**src/rtl/ps2_key_decoder_pkg.sv**
```systemverilog
// Shared definitions for the PS/2 key decoder: prefix FSM states, special
// scancode bytes, default game-key codes and the repeat timer width.
package ps2_key_decoder_pkg;

    typedef enum logic [1:0] {
        ST_IDLE    = 2'd0,
        ST_EXT     = 2'd1,
        ST_BRK     = 2'd2,
        ST_EXT_BRK = 2'd3
    } ps2_state_e;

    localparam logic [7:0] BYTE_EXT    = 8'hE0;
    localparam logic [7:0] BYTE_BRK    = 8'hF0;
    localparam logic [7:0] BYTE_PAUSE  = 8'hE1;
    localparam logic [7:0] BYTE_BAT_OK = 8'hAA;
    localparam logic [7:0] BYTE_ACK    = 8'hFA;
    localparam logic [7:0] BYTE_ECHO   = 8'hEE;
    localparam logic [7:0] BYTE_RESEND = 8'hFE;
    localparam logic [7:0] BYTE_ERR0   = 8'h00;
    localparam logic [7:0] BYTE_ERR1   = 8'hFF;

    localparam logic [7:0] DEF_KEY_DOWN  = 8'h32;
    localparam logic [7:0] DEF_KEY_LEFT  = 8'h34;
    localparam logic [7:0] DEF_KEY_RIGHT = 8'h36;
    localparam logic [7:0] DEF_KEY_ROT   = 8'h1D;
    localparam logic [7:0] DEF_KEY_DROP  = 8'h29;

    localparam int TIMER_W = 24;

    // Keyboard status/response bytes that never start a key event.
    function automatic logic is_ctrl_byte(input logic [7:0] b);
        return (b == BYTE_BAT_OK) || (b == BYTE_ACK) || (b == BYTE_ECHO) ||
               (b == BYTE_RESEND) || (b == BYTE_ERR0) || (b == BYTE_ERR1) ||
               (b == BYTE_PAUSE);
    endfunction

endpackage

```
**src/rtl/ps2_key_decoder_key_repeat.sv**
```systemverilog
// Auto-repeat generator for one game key: pulse on fresh make, then after
// REPEAT_DELAY cycles and every REPEAT_RATE cycles while the key stays held.
module ps2_key_decoder_key_repeat
    import ps2_key_decoder_pkg::*;
#(
    parameter int unsigned REPEAT_DELAY = 6250000,
    parameter int unsigned REPEAT_RATE  = 1250000
) (
    input  logic clk,
    input  logic rst,
    input  logic held,
    input  logic make,
    input  logic brk,
    output logic pulse
);

    localparam logic [TIMER_W-1:0] DELAY_LD = TIMER_W'(REPEAT_DELAY - 1);
    localparam logic [TIMER_W-1:0] RATE_LD  = TIMER_W'(REPEAT_RATE - 1);

    logic [TIMER_W-1:0] timer;

    always_ff @(posedge clk or posedge rst) begin
        if (rst) begin
            timer <= '0;
            pulse <= 1'b0;
        end else begin
            pulse <= 1'b0;
            if (brk) begin
                // A release wins over an expiry landing in the same cycle.
                timer <= '0;
            end else if (make && !held) begin
                timer <= DELAY_LD;
                pulse <= 1'b1;
            end else if (held) begin
                if (timer == '0) begin
                    timer <= RATE_LD;
                    pulse <= 1'b1;
                end else begin
                    timer <= timer - 1'b1;
                end
            end
        end
    end

endmodule

```
**src/rtl/ps2_key_decoder.sv**
```systemverilog
// Pops scancode bytes from the PS/2 receive FIFO, strips E0/F0 prefixes into
// make/break events and turns the game keys into held state and command pulses.
//
//   state      | meaning
//   ST_IDLE    | waiting for the first byte of an event
//   ST_EXT     | E0 seen, next non-prefix byte is an extended make
//   ST_BRK     | F0 seen, next byte is a break
//   ST_EXT_BRK | E0 F0 seen, next byte is an extended break
module ps2_key_decoder
    import ps2_key_decoder_pkg::*;
#(
    parameter int unsigned REPEAT_DELAY = 6250000,
    parameter int unsigned REPEAT_RATE  = 1250000,
    parameter logic [7:0]  KEY_DOWN     = DEF_KEY_DOWN,
    parameter logic [7:0]  KEY_LEFT     = DEF_KEY_LEFT,
    parameter logic [7:0]  KEY_RIGHT    = DEF_KEY_RIGHT,
    parameter logic [7:0]  KEY_ROT      = DEF_KEY_ROT,
    parameter logic [7:0]  KEY_DROP     = DEF_KEY_DROP
) (
    input  logic       clk,
    input  logic       rst,
    input  logic       fifo_empty,
    input  logic [7:0] fifo_data,
    output logic       fifo_rd,
    output logic       key_valid,
    output logic [7:0] key_code,
    output logic       key_ext,
    output logic       key_break,
    output logic [4:0] held,
    output logic       down_pulse,
    output logic       left_pulse,
    output logic       right_pulse,
    output logic       rot_pulse,
    output logic       drop_pulse
);

    ps2_state_e state, state_nx;
    logic       consume;
    logic       evt, evt_ext, evt_brk;
    logic [4:0] key_hit, key_make, key_brk;

    assign consume = fifo_rd && !fifo_empty;

    always_comb begin
        state_nx = state;
        evt      = 1'b0;
        evt_ext  = 1'b0;
        evt_brk  = 1'b0;
        if (consume) begin
            case (state)
                ST_IDLE: begin
                    if (fifo_data == BYTE_EXT)      state_nx = ST_EXT;
                    else if (fifo_data == BYTE_BRK) state_nx = ST_BRK;
                    else if (!is_ctrl_byte(fifo_data)) evt = 1'b1;
                end
                ST_EXT: begin
                    if (fifo_data == BYTE_BRK)      state_nx = ST_EXT_BRK;
                    else if (fifo_data != BYTE_EXT) begin
                        evt      = 1'b1;
                        evt_ext  = 1'b1;
                        state_nx = ST_IDLE;
                    end
                end
                ST_BRK: begin
                    state_nx = ST_IDLE;
                    if (fifo_data != BYTE_EXT && fifo_data != BYTE_BRK) begin
                        evt     = 1'b1;
                        evt_brk = 1'b1;
                    end
                end
                default: begin
                    state_nx = ST_IDLE;
                    if (fifo_data != BYTE_EXT && fifo_data != BYTE_BRK) begin
                        evt     = 1'b1;
                        evt_ext = 1'b1;
                        evt_brk = 1'b1;
                    end
                end
            endcase
        end
    end

    // Game keys are only ever the non-extended codes.
    assign key_hit  = {fifo_data == KEY_DROP, fifo_data == KEY_ROT,
                       fifo_data == KEY_RIGHT, fifo_data == KEY_LEFT,
                       fifo_data == KEY_DOWN};
    assign key_make = (evt && !evt_ext && !evt_brk) ? key_hit : 5'b0;
    assign key_brk  = (evt && !evt_ext &&  evt_brk) ? key_hit : 5'b0;

    always_ff @(posedge clk or posedge rst) begin
        if (rst) begin
            state      <= ST_IDLE;
            fifo_rd    <= 1'b0;
            key_valid  <= 1'b0;
            key_code   <= 8'h00;
            key_ext    <= 1'b0;
            key_break  <= 1'b0;
            held       <= 5'b0;
            rot_pulse  <= 1'b0;
            drop_pulse <= 1'b0;
        end else begin
            state      <= state_nx;
            fifo_rd    <= !fifo_empty && !fifo_rd;
            key_valid  <= evt;
            if (evt) begin
                key_code  <= fifo_data;
                key_ext   <= evt_ext;
                key_break <= evt_brk;
            end
            held       <= (held | key_make) & ~key_brk;
            rot_pulse  <= key_make[3] && !held[3];
            drop_pulse <= key_make[4] && !held[4];
        end
    end

    ps2_key_decoder_key_repeat #(.REPEAT_DELAY(REPEAT_DELAY), .REPEAT_RATE(REPEAT_RATE)) u_rep_down (
        .clk(clk), .rst(rst), .held(held[0]), .make(key_make[0]), .brk(key_brk[0]), .pulse(down_pulse)
    );

    ps2_key_decoder_key_repeat #(.REPEAT_DELAY(REPEAT_DELAY), .REPEAT_RATE(REPEAT_RATE)) u_rep_left (
        .clk(clk), .rst(rst), .held(held[1]), .make(key_make[1]), .brk(key_brk[1]), .pulse(left_pulse)
    );

    ps2_key_decoder_key_repeat #(.REPEAT_DELAY(REPEAT_DELAY), .REPEAT_RATE(REPEAT_RATE)) u_rep_right (
        .clk(clk), .rst(rst), .held(held[2]), .make(key_make[2]), .brk(key_brk[2]), .pulse(right_pulse)
    );

endmodule
```
**config.mk**
```make
export PLATFORM = ihp-sg13g2
export DESIGN_NAME = ps2_key_decoder
export DESIGN_NICKNAME = d
export VERILOG_FILES = /design/src/rtl/ps2_key_decoder_pkg.sv /design/src/rtl/ps2_key_decoder_key_repeat.sv /design/src/rtl/ps2_key_decoder.sv
export SDC_FILE = /design/constraint.sdc
export NUM_CORES = 1
export LEC_CHECK = 0
export ABC_AREA = 1
export BUFFER_PORTS_ARGS = -buffer_cell sg13g2_buf_4
export CAP_MARGIN = 20
export CORE_UTILIZATION = 55
export DETAILED_ROUTE_END_ITERATION = 16
export GPL_TIMING_DRIVEN = 1
export PLACE_DENSITY = 0.82
export SETUP_SLACK_MARGIN = 0.1
export SYNTH_ARGS = -nofsm -noshare
export SYNTH_HDL_FRONTEND = slang
export SYNTH_SLANG_ARGS = --single-unit
```
**constraint.sdc**
```tcl
create_clock -name clk -period 2.3 [get_ports clk]
set_input_delay 0.575 -clock clk [delete_from_list [all_inputs] [get_ports clk]]
set_output_delay 0.575 -clock clk [all_outputs]
set_load 0.02 [all_outputs]
```
==> impl_results.md, run 1 <==
* Initial Utilization at 56.7%
* Crit Path Max Fanout at 5
* Clk Latency, worst-skew pair at 0.33 ns
* Top delay family on crit path: simple AND/OR/NAND/NOR gates
* Drt initial violations at 362
* Post-place setup slack at 0.0464 ns
* Crit. End Element: register
* Area of the core at 0.0169 sq mm
* Initial antenna violation count at 0
* Proportion of layout cells with a drive suffix above 1 at 11.2%
* MaxCap Viol Count at 0
* Mean Syn Cell Area at 14.0 sq um
* Chip height at 167 um
* Largest family of logic cells by synthesized area: simple AND/OR/NAND/NOR gates
* Die ar. at 0.0279 sq mm
* Static Leak at 451 nW
* Fillers at 868
* Slew margin rel. at 87.2%
* Num CTS Buffers at 17
* Failing checks: fanout limit
* XOR/XNOR Fraction of Synth Area at 3.94%
* Largest net degree at the start of global routing at 17
* Post-DP HPWL at 13.4 mm
* Status: finished, violations left
* Max-fanout violation count at 1
* Fin worst setup slack at 0.354 ns
* Slowest cell delay on critical path at 0.29 ns
* Critical Path AT at 2.15 ns
* GPL Wtd Cong at 0.494
* RSZ-0062 raised after global routing: false
* Sequential fraction of the synthesis area at 49.1%
* Finished Core Util at 62.8%
* Min cycle time layout at 1.95 ns
* WP buf/inv at 0
* Hold_buf cts at 0
* CTS clk-pin slew, worst paths at 0.04 ns
* Post-synthesis simple-gate area fraction at 27.6%
* Fin area at 0.0106 sq mm
* Gate Count Post-Synth at 686
* Synth Cell Area at 0.00959 sq mm
* FP Rows at 34
* First-pass GRT wire length at 28.7 mm
* Vias/cell at 6.27
* GR Overflow Total at 0
* Root Driver: buf_4
* Drt wl/cell at 22.3 um
* H-tree Lvls at 4
* Post-synthesis compound-gate area fraction at 11.4%
* Unique cell type count in the Yosys netlist at 27
* Mapped Nets at 697
* Clk_skew at 0.00793 ns
* Die width at 167 um
* GRT Resource Usage Total at 8.65%
* Seq. cell area at 0.00470 sq mm
* CP Launch Type: register
* Nets@finish at 772
* Crit-path cells: nor2_2, nand4_1, nor3_2, nand3_1, nor3_2, nand3_1, nor3_2, nor2_1, nand2_1, a21oi_1
* Taps Inserted at 0
* Post-DP Area at 0.0102 sq mm
* I/O Pins at 33
* Most used cell, CP: nor3_2
* CTS sink cnt at 96
* Flop pwr share at 62.2%
* Least-Margin Pin Slew at 0.322 ns
* Area grow syn2layout at 10.8%
* Maximum vdd drop at 7030 uV
* Vias in the first global route at 4653
* Sw Share at 22.6%
* CTS tree: built
* Vias at 4762
* DRC viols at 0
* CTS Buffer Depth at 2
* Clk network pwr share at 19.6%
* Slew Limit Fails at 0
* # diodes at 0
* Switch Pwr at 1.06 mW
* P_int at 3.63 mW
* Slowest CP cell: nand3_1
* Hold WS at 0.269 ns
* Post-DRT Antenna Nets at 0
* Hold Crit Class: register to register
* Tcrit/Tclk final at 84.6%
* Pwr Density at 442 mW/mm^2
* Number of port buffers at 32
* Post-synthesis mux area share at 0.189%
* Area of the multi-input gates at 0.00415 sq mm
* Final setup fails at 0
* Combinational Power Share at 18.2%
* Final Hold Vio Count at 0
* Max Freq at 0.514 GHz
* Kind of critical path: register to register
* Wirelength, routed at 16.9 mm
* Worst EP required at 2.50 ns
* YS warnings at 1
* DRT Pass-1 Iters at 4
* Post-CTS setup repair buffer count at 0
* Synthesized flop and latch total at 96
* Setup TNS at 0 ns
cell families (layout without fill, tap and decap cells):
family / count (synthesis) / count (layout)
mux: 1 / 1
xor+xnor: 26 / 26
buf+inv: 127 / 200
flops: 96 / 96
compound gates: 118 / 118
simple gates: 318 / 318
worst paths after layout:
kind	from	end	slack, ns	depth (start not counted)
max in group asynchronous	rst	key_code[6]$_DFFE_PP0P_	1.31	4
min in group asynchronous	rst	u_rep_down.timer[22]$_DFFE_PP0P_	0.67	3
min	fifo_rd$_DFF_PP0_	fifo_rd$_DFF_PP0_	0.27	1
max	u_rep_left.timer[0]$_DFFE_PP0P_	u_rep_left.timer[10]$_DFFE_PP0P_	0.35	10
min reg2reg	fifo_rd$_DFF_PP0_	fifo_rd$_DFF_PP0_	0.27	1
max reg2reg	u_rep_left.timer[0]$_DFFE_PP0P_	u_rep_left.timer[10]$_DFFE_PP0P_	0.35	10
cell usage after synthesis (all sizes together):
cell / number / area share, %
a221oi: 1 / 0.15
nor3: 21 / 2.8
mux2: 1 / 0.19
nand4: 10 / 1.1
buf: 16 / 1.3
xnor2: 21 / 3.2
nor2: 93 / 7.5
xor2: 5 / 0.76
and2: 1 / 0.095
nor4: 7 / 0.80
a21oi: 38 / 3.6
nand3: 39 / 3.7
nor2b: 5 / 0.47
a22oi: 7 / 0.79
inv: 111 / 6.4
nand2b: 10 / 1.0
nand2: 132 / 10
dfrbpq: 96 / 49
a21o: 2 / 0.27
o21ai: 70 / 6.6
worst reg2reg max path: cells and delay by family (launching register included):
family / cells / stage delay (ns)
and+or+nand+nor: 9 / 1.55
AOI/OAI and AO/OA: 1 / 0.07
DFF: 1 / 0.21
timing repair:
item,4_1_cts,5_1_grt
resized for setup,0,1
hold endpoints to repair,0,0
endpoints found under the setup margin,0,1
registers in the layout, summed over array words and instances, names as in the netlist:
name / cells
drop_pulse: 1
u_rep_down.timer: 24
key_valid: 1
rot_pulse: 1
held: 5
u_rep_left.timer: 24
u_rep_down.pulse: 1
fifo_rd: 1
u_rep_right.pulse: 1
key_code: 8
key_ext: 1
u_rep_right.timer: 24
key_break: 1
state: 2
u_rep_left.pulse: 1
cell usage in the layout, fill, tap and decap left out, types with 6 or more instances in the layout:
| cell type | count |
|---|---|
| dfrbpq_1 | 96 |
| nor3_1 | 10 |
| buf_4 | 33 |
| nand3_1 | 39 |
| nand2_1 | 129 |
| o21ai_1 | 70 |
| a22oi_1 | 7 |
| inv_2 | 7 |
| nor4_1 | 6 |
| buf_1 | 39 |
| nand2b_1 | 9 |
| nor2_2 | 12 |
| xnor2_1 | 21 |
| inv_1 | 104 |
| nand4_1 | 10 |
| a21oi_1 | 38 |
| nor3_2 | 11 |
| nor2_1 | 81 |
| buf_8 | 16 |
layout make-up:
type / count / area share [%]
flip-flops and latches: 96 / 44.3
repair buffers: 72 / 7.13
inverters: 111 / 5.81
multi-input cells: 463 / 39.1
clock buffers: 17 / 3.69
power by group through the flow:
stage / logic [mW] / clock network, mW / registers (mW)
2_1_floorplan: 0.606 / 0 / 2.92
3_3_place_gp: 0.798 / 0 / 2.92
3_5_place_dp: 0.836 / 0 / 2.95
4_1_cts: 0.849 / 0.935 / 2.92
5_1_grt: 0.970 / 1.01 / 2.95
6_report: 0.854 / 0.917 / 2.92
stage by stage:
step	power, mW	cells
6_report	4.69	759
2_1_floorplan	3.53	686
3_3_place_gp	3.72	742
3_5_place_dp	3.78	742
4_1_cts	4.70	759
5_1_grt	4.92	759
layer usage:
metal	share of wire (%)	up-vias	global-route usage [%]	routed length (um)
Metal1	-	2417	-	-
Metal2	53	2140	23.8	9000
Metal3	41	205	12.1	6920
Metal4	5.9	0	0.229	1000
Metal5	0	-	0	0
Note: power is estimated with default switching activity, not from simulation.
==> inputs of run 2 (changes only) <==
Settings changed: CORE_UTILIZATION 55 to 61, PLACE_DENSITY 0.82 to 0.87.
Clock period 2.3 ns to 2 ns, I/O delays scaled along.
==> run 2 against run 1 <==
Against the previous run:
- the flow still finishes with violations (fanout limit)
- critical path type unchanged
- largest cell class unchanged
- fmax is 9.3% higher
- global-route usage is 0.63 points higher
- critical endpoint is now u_rep_left.timer[22]$_DFFE_PP0P_
- register-to-register slack worse by 0.14 ns
==> impl_results.md, run 2 (synthesized netlist as in run 1, its figures left out) <==
* Vias/cell at 6.28
* Die width at 160 um
* CTS tree: built
* Sw Share at 22.9%
* Commonest non-fill, non-tap cells in the layout: nand2_1, inv_1, dfrbpq_1, nor2_1, o21ai_1
* I/O Pins at 33
* GPL Wtd Cong at 0.493
* Clk Latency, worst-skew pair at 0.34 ns
* Pwr Density at 499 mW/mm^2
* Proportion of layout cells with a drive suffix above 1 at 11.2%
* Worst EP required at 2.22 ns
* Kind of critical path: register to register
* GR Overflow Total at 0
* # diodes at 0
* Fillers at 673
* Crit Path Max Fanout at 4
* Flop pwr share at 62.0%
* Metal4 routed WL at 1.07 mm
* First-pass GRT wire length at 28.4 mm
* DRC viols at 0
* Die ar. at 0.0257 sq mm
* Initial antenna violation count at 0
* DRT Pass-1 Iters at 4
* Commonest non-fill, non-tap cell in the layout: nand2_1
* Setup TNS at 0 ns
* Vias in the first global route at 4710
* H-tree Lvls at 4
* CTS clk-pin slew, worst paths at 0.03 ns
* Area grow syn2layout at 13.3%
* Max Freq at 0.561 GHz
* Worst R2R Start: u_rep_left.timer[0]$_DFFE_PP0P_
* CTS sink cnt at 96
* Slew margin rel. at 87.9%
* Status: finished, violations left
* GRT Resource Usage Total at 9.28%
* Static Leak at 336 nW
* Combinational Power Share at 18.5%
* Root Driver: buf_4
* Nets@finish at 805
* Max-fanout violation count at 1
* Chip height at 160 um
* Highest Signal Layer: Metal5
* Least-Margin Pin Slew at 0.304 ns
* Area of the core at 0.0151 sq mm
* CP Launch Type: register
* Number of port buffers at 32
* Num CTS Buffers at 17
* Biggest regs: u_rep_down.timer (24), u_rep_left.timer (24), u_rep_right.timer (24)
* Critical Path AT at 2.00 ns
* Final setup fails at 0
* Seq. cell area at 0.00470 sq mm
* Area of the multi-input gates at 0.00414 sq mm
* Vias at 4974
* Clk network pwr share at 19.5%
* Hold Crit Class: register to register
* Clk_skew at 0.00777 ns
* Drt initial violations at 448
* Metal3 wire length at 7.12 mm
* Metal2 Wirelength at 9.24 mm
* Initial Utilization at 63.5%
* Crit path from: u_rep_left.timer[0]$_DFFE_PP0P_
* Finished Core Util at 71.9%
* Min cycle time layout at 1.78 ns
* MaxCap Viol Count at 0
* Wirelength, routed at 17.5 mm
* Hold path start: held[3]$_DFF_PP0_
* Taps Inserted at 0
* Crit. End Element: register
* Post-DRT Antenna Nets at 0
* Maximum vdd drop at 9740 uV
* Slew Limit Fails at 0
* Final Hold Vio Count at 0
* RSZ-0062 raised after global routing: false
* Switch Pwr at 1.24 mW
* Drt wl/cell at 22.0 um
* P_int at 4.18 mW
* Post-DP HPWL at 13.4 mm
* Failing checks: fanout limit
* FP Rows at 32
* CTS Buffer Depth at 2
* Largest net degree at the start of global routing at 17
* Tcrit/Tclk final at 89.1%
==> run 2: changes by cell type in the layout (fill, tap and decap cells not counted), sizes merged <==
cell  change
buf      +33
==> run 2: per-stage QoR <==
step / cells / setup slack [ns] / power [mW] / hold slack [ns] / cell area (sq um)
6_report: 792 / 0.219 / 5.42 / 0.280 / 10900
5_1_grt: 792 / 0.0839 / 5.67 / 0.272 / 10900
4_1_cts: 777 / 0.192 / 5.42 / 0.284 / 10700
3_5_place_dp: 760 / -0.0556 / 4.36 / 0.273 / 10300
3_3_place_gp: 760 / 0.0286 / 4.28 / 0.253 / 10300
2_1_floorplan: 686 / 0.265 / 4.06 / 0.259 / 9590
==> run 2: layout make-up <==
class / count / area share, %
Multi-Input combinational cell: 463 / 38.1
Sequential cell: 96 / 43.3
Inverter: 111 / 5.68
Timing Repair Buffer: 105 / 9.31
Clock buffer: 17 / 3.61
==> run 2: power groups by stage <==
stage / Sequential, mW / Clock, mW / Combinational, mW
floorplan: 3.36 / 0 / 0.697
CTS: 3.36 / 1.07 / 0.988
global route: 3.40 / 1.14 / 1.13
global placement: 3.36 / 0 / 0.915
finish: 3.36 / 1.06 / 1.00
detailed placement: 3.39 / 0 / 0.977
==> run 2: per-layer routing <==
metal	global-route usage, %	vias up
Metal1	-	2494
Metal2	24.9	2259
Metal3	13.3	216
Metal4	0.423	5
Metal5	0	-
==> run 2: what timing repair did <==
item                                    4_1_cts  5_1_grt
hold buffers                                  0        0
setup buffers                                 0       15
endpoints found under the setup margin        0       17
gates resized for setup                       0        0
==> run 2: path summary, 6_finish.rpt <==
path / depth (start not counted) / slack, ns / to
max: 13 / 0.22 / u_rep_left.timer[22]$_DFFE_PP0P_
min: 1 / 0.28 / rot_pulse$_DFF_PP0_
max reg2reg: 13 / 0.22 / u_rep_left.timer[22]$_DFFE_PP0P_
min reg2reg: 1 / 0.28 / rot_pulse$_DFF_PP0_
max in group asynchronous: 4 / 1.03 / u_rep_left.timer[6]$_DFFE_PP0P_
min in group asynchronous: 2 / 0.41 / u_rep_down.timer[16]$_DFFE_PP0P_
==> run 2: worst max-delay path: stages (launching register included) <==
cell and delay (ns):
dfrbpq_1 0.21, nor2_2 0.13, nand4_1 0.20, nor3_2 0.12
nand3_1 0.18, nor3_2 0.17, nand3_1 0.14, buf_4 0.11
buf_1 0.07, inv_2 0.04, nand2_1 0.07, o21ai_1 0.11
nand2_1 0.06, nand2_1 0.04
==> inputs of run 3 (changes only) <==
Settings changed: ABC_AREA 1 to default, PLACE_DENSITY 0.87 to 0.86.
==> run 3 against run 2 <==
Against the previous run:
- the flow still finishes with violations (fanout limit)
- design area shrank 1.9%
- hold slack lost 0.0074 ns
- setup slack gained 0.11 ns
- count of clock-buffer cells in the layout is the same
- via count down 2.3%
- non-clock buffer count fell by 26
- first-iteration DRC count down 31%
- critical path type unchanged
- largest cell class unchanged
- largest power group unchanged
==> impl_results.md, run 3 <==
* Drt initial violations at 308
* Post-DRT Antenna Nets at 0
* Vias/cell at 7.20
* Vias in the first global route at 4641
* Taps Inserted at 0
* Hold path start: u_rep_right.timer[23]$_DFFE_PP0P_
* Setup TNS at 0 ns
* Biggest regs: u_rep_down.timer (24), u_rep_left.timer (24), u_rep_right.timer (24)
* Fillers at 765
* Synth cell count leaders: dfrbpq_1, o21ai_1, nor2_1
* GRT Resource Usage Total at 9.08%
* Hold_buf cts at 0
* Min cycle time layout at 1.67 ns
* Post-DP Area at 0.0103 sq mm
* Slew margin rel. at 85.2%
* R2R Setup Slk at 0.33 ns
* Commonest non-fill, non-tap cells in the layout: dfrbpq_1, o21ai_1, nor2_1, nor3_1, a21oi_1
* FP Rows at 33
* Final setup fails at 0
* Sequential fraction of the synthesis area at 47.7%
* Worst R2R Start: u_rep_left.timer[0]$_DFFE_PP0P_
* Post-CTS resize count at 0
* Hold Crit Class: register to register
* CTS clk-pin slew, worst paths at 0.03 ns
* Static Leak at 380 nW
* Clk_skew at 0.00648 ns
* YS warnings at 1
* Least-Margin Pin Slew at 0.372 ns
* Synthesized flop and latch total at 96
* Worst Reg-to-Reg Cells at 6
* CP Launch Type: register
* Root Driver: buf_4
* Unique cell type count in the Yosys netlist at 33
* Die ar. at 0.0263 sq mm
* CTS Buffer Depth at 2
* Worst EP required at 2.22 ns
* Area grow syn2layout at 8.02%
* Top cells by area, synth: dfrbpq_1, o21ai_1, nor3_1, nor2_1, a21oi_1
* DRT Pass-1 Iters at 4
* MaxCap Viol Count at 0
* Tcrit/Tclk final at 83.4%
* Nets@finish at 688
* Synth Cell Area at 0.00987 sq mm
* Critical Path AT at 1.89 ns
* Max-fanout violation count at 1
* H-tree Lvls at 4
* Mean Syn Cell Area at 15.8 sq um
* CTS tree: built
* Slowest CP cell: and4_1
* Metal3 wire length at 7.46 mm
* Num CTS Buffers at 17
* First-pass GRT wire length at 28.4 mm
* Largest net degree at the start of global routing at 17
* Number of port buffers at 32
* Initial Utilization at 62.4%
* Clk Latency, worst-skew pair at 0.34 ns
* Crit-path cells: nor3_1, and4_1, nand2_1, nor4_2, and2_1, mux2_1
* GR Overflow Total at 0
* Hold Path End: u_rep_right.timer[23]$_DFFE_PP0P_
* Top cell type's share of synthesized area at 47.7%
* Top FF cell, synth: dfrbpq_1
* Area of the core at 0.0158 sq mm
* Metal2 Wirelength at 8.69 mm
* Vias at 4862
* Commonest non-fill, non-tap cell in the layout: dfrbpq_1
* Drt wl/cell at 25.7 um
* CTS sink cnt at 96
* Die width at 162 um
* Power, Total at 4.97 mW
* I/O Pins at 33
* Failing checks: fanout limit
* Max Freq at 0.600 GHz
* Most common cell in the synthesized netlist: dfrbpq_1
* RSZ-0062 raised after global routing: false
* Chip height at 162 um
* Slew Limit Fails at 0
* Post-DP HPWL at 13.2 mm
* Slowest cell delay on critical path at 0.31 ns
* DRC viols at 0
* Wirelength, routed at 17.4 mm
* Hold depth at 2
* Cell taking the most area after synthesis: dfrbpq_1
* Fin area at 0.0107 sq mm
* Reg2reg end: u_rep_left.timer[21]$_DFFE_PP0P_
* GPL Wtd Cong at 0.527
* Maximum vdd drop at 9420 uV
* Final Hold Vio Count at 0
* # diodes at 0
* Crit. End Element: register
* Gate Count Post-Synth at 626
* Initial antenna violation count at 0
* Status: finished, violations left
* Metal4 routed WL at 1.20 mm
* Pwr Density at 466 mW/mm^2
* Mapped Nets at 637
* Proportion of layout cells with a drive suffix above 1 at 11.6%
* Kind of critical path: register to register
* Post-CTS setup repair buffer count at 0
* Crit Path Max Fanout at 7
## run 3: worst max-delay path by stage
stage | startpoint | cells past startpoint | slack [ns] | endpoint
global placement | fifo_data[5] | 7 | 0.19 | u_rep_down.timer[21]$_DFFE_PP0P_
CTS | u_rep_left.timer[0]$_DFFE_PP0P_ | 6 | 0.37 | u_rep_left.timer[21]$_DFFE_PP0P_
floorplan | fifo_data[0] | 10 | 0.27 | u_rep_down.timer[4]$_DFFE_PP0P_
detailed placement | fifo_data[5] | 7 | 0.13 | u_rep_down.timer[20]$_DFFE_PP0P_
finish | u_rep_left.timer[0]$_DFFE_PP0P_ | 6 | 0.33 | u_rep_left.timer[21]$_DFFE_PP0P_
global route | u_rep_left.timer[0]$_DFFE_PP0P_ | 6 | 0.22 | u_rep_left.timer[21]$_DFFE_PP0P_
## run 3: worst max-delay path: cells and delay by family (launching register included)
family	cells	cell delay [ns]
flip-flops	1	0.23
multiplexers	1	0.09
AND/OR/NAND/NOR	5	1.24
## run 3: cell families after synthesis
| group | synth area share [%] |
|---|---|
| AOI/OAI and AO/OA | 15.1 |
| xor gates and xnor gates | 1.03 |
| buffers and inverters | 6.47 |
| DFF | 47.7 |
| muxes | 1.84 |
| and+or+nand+nor | 27.9 |
## run 3: final cells by class
type / count / area, sq um / share of cell area (%)
multi-input cells: 442 / 4530 / 42.5
inverters: 41 / 225 / 2.11
repair buffers: 79 / 813 / 7.63
flip-flops and latches: 96 / 4700 / 44.1
clock buffers: 17 / 392 / 3.68
## run 3: layer usage
layer | up-vias | part of all wire (%) | global-route usage, %
Metal5 | - | 0.063 | 0
Metal4 | 4 | 6.9 | 0.690
Metal3 | 238 | 43 | 13.9
Metal2 | 2232 | 50 | 22.8
Metal1 | 2388 | - | -
## run 3: power breakdown
part	internal, mW	switching (mW)
combinational	0.305	0.362
sequential	3.00	0.239
clock	0.603	0.459
total	3.91	1.06
## run 3: per-stage QoR
stage	setup slack, ns	util (%)	hold WS, ns	instances
after CTS	0.372	67.4	0.272	675
after global placement	0.190	64.9	0.262	658
after global routing	0.223	67.4	0.257	675
after floorplan	0.265	-	0.251	626
final	0.332	67.4	0.272	675
after detailed placement	0.129	64.9	0.262	658
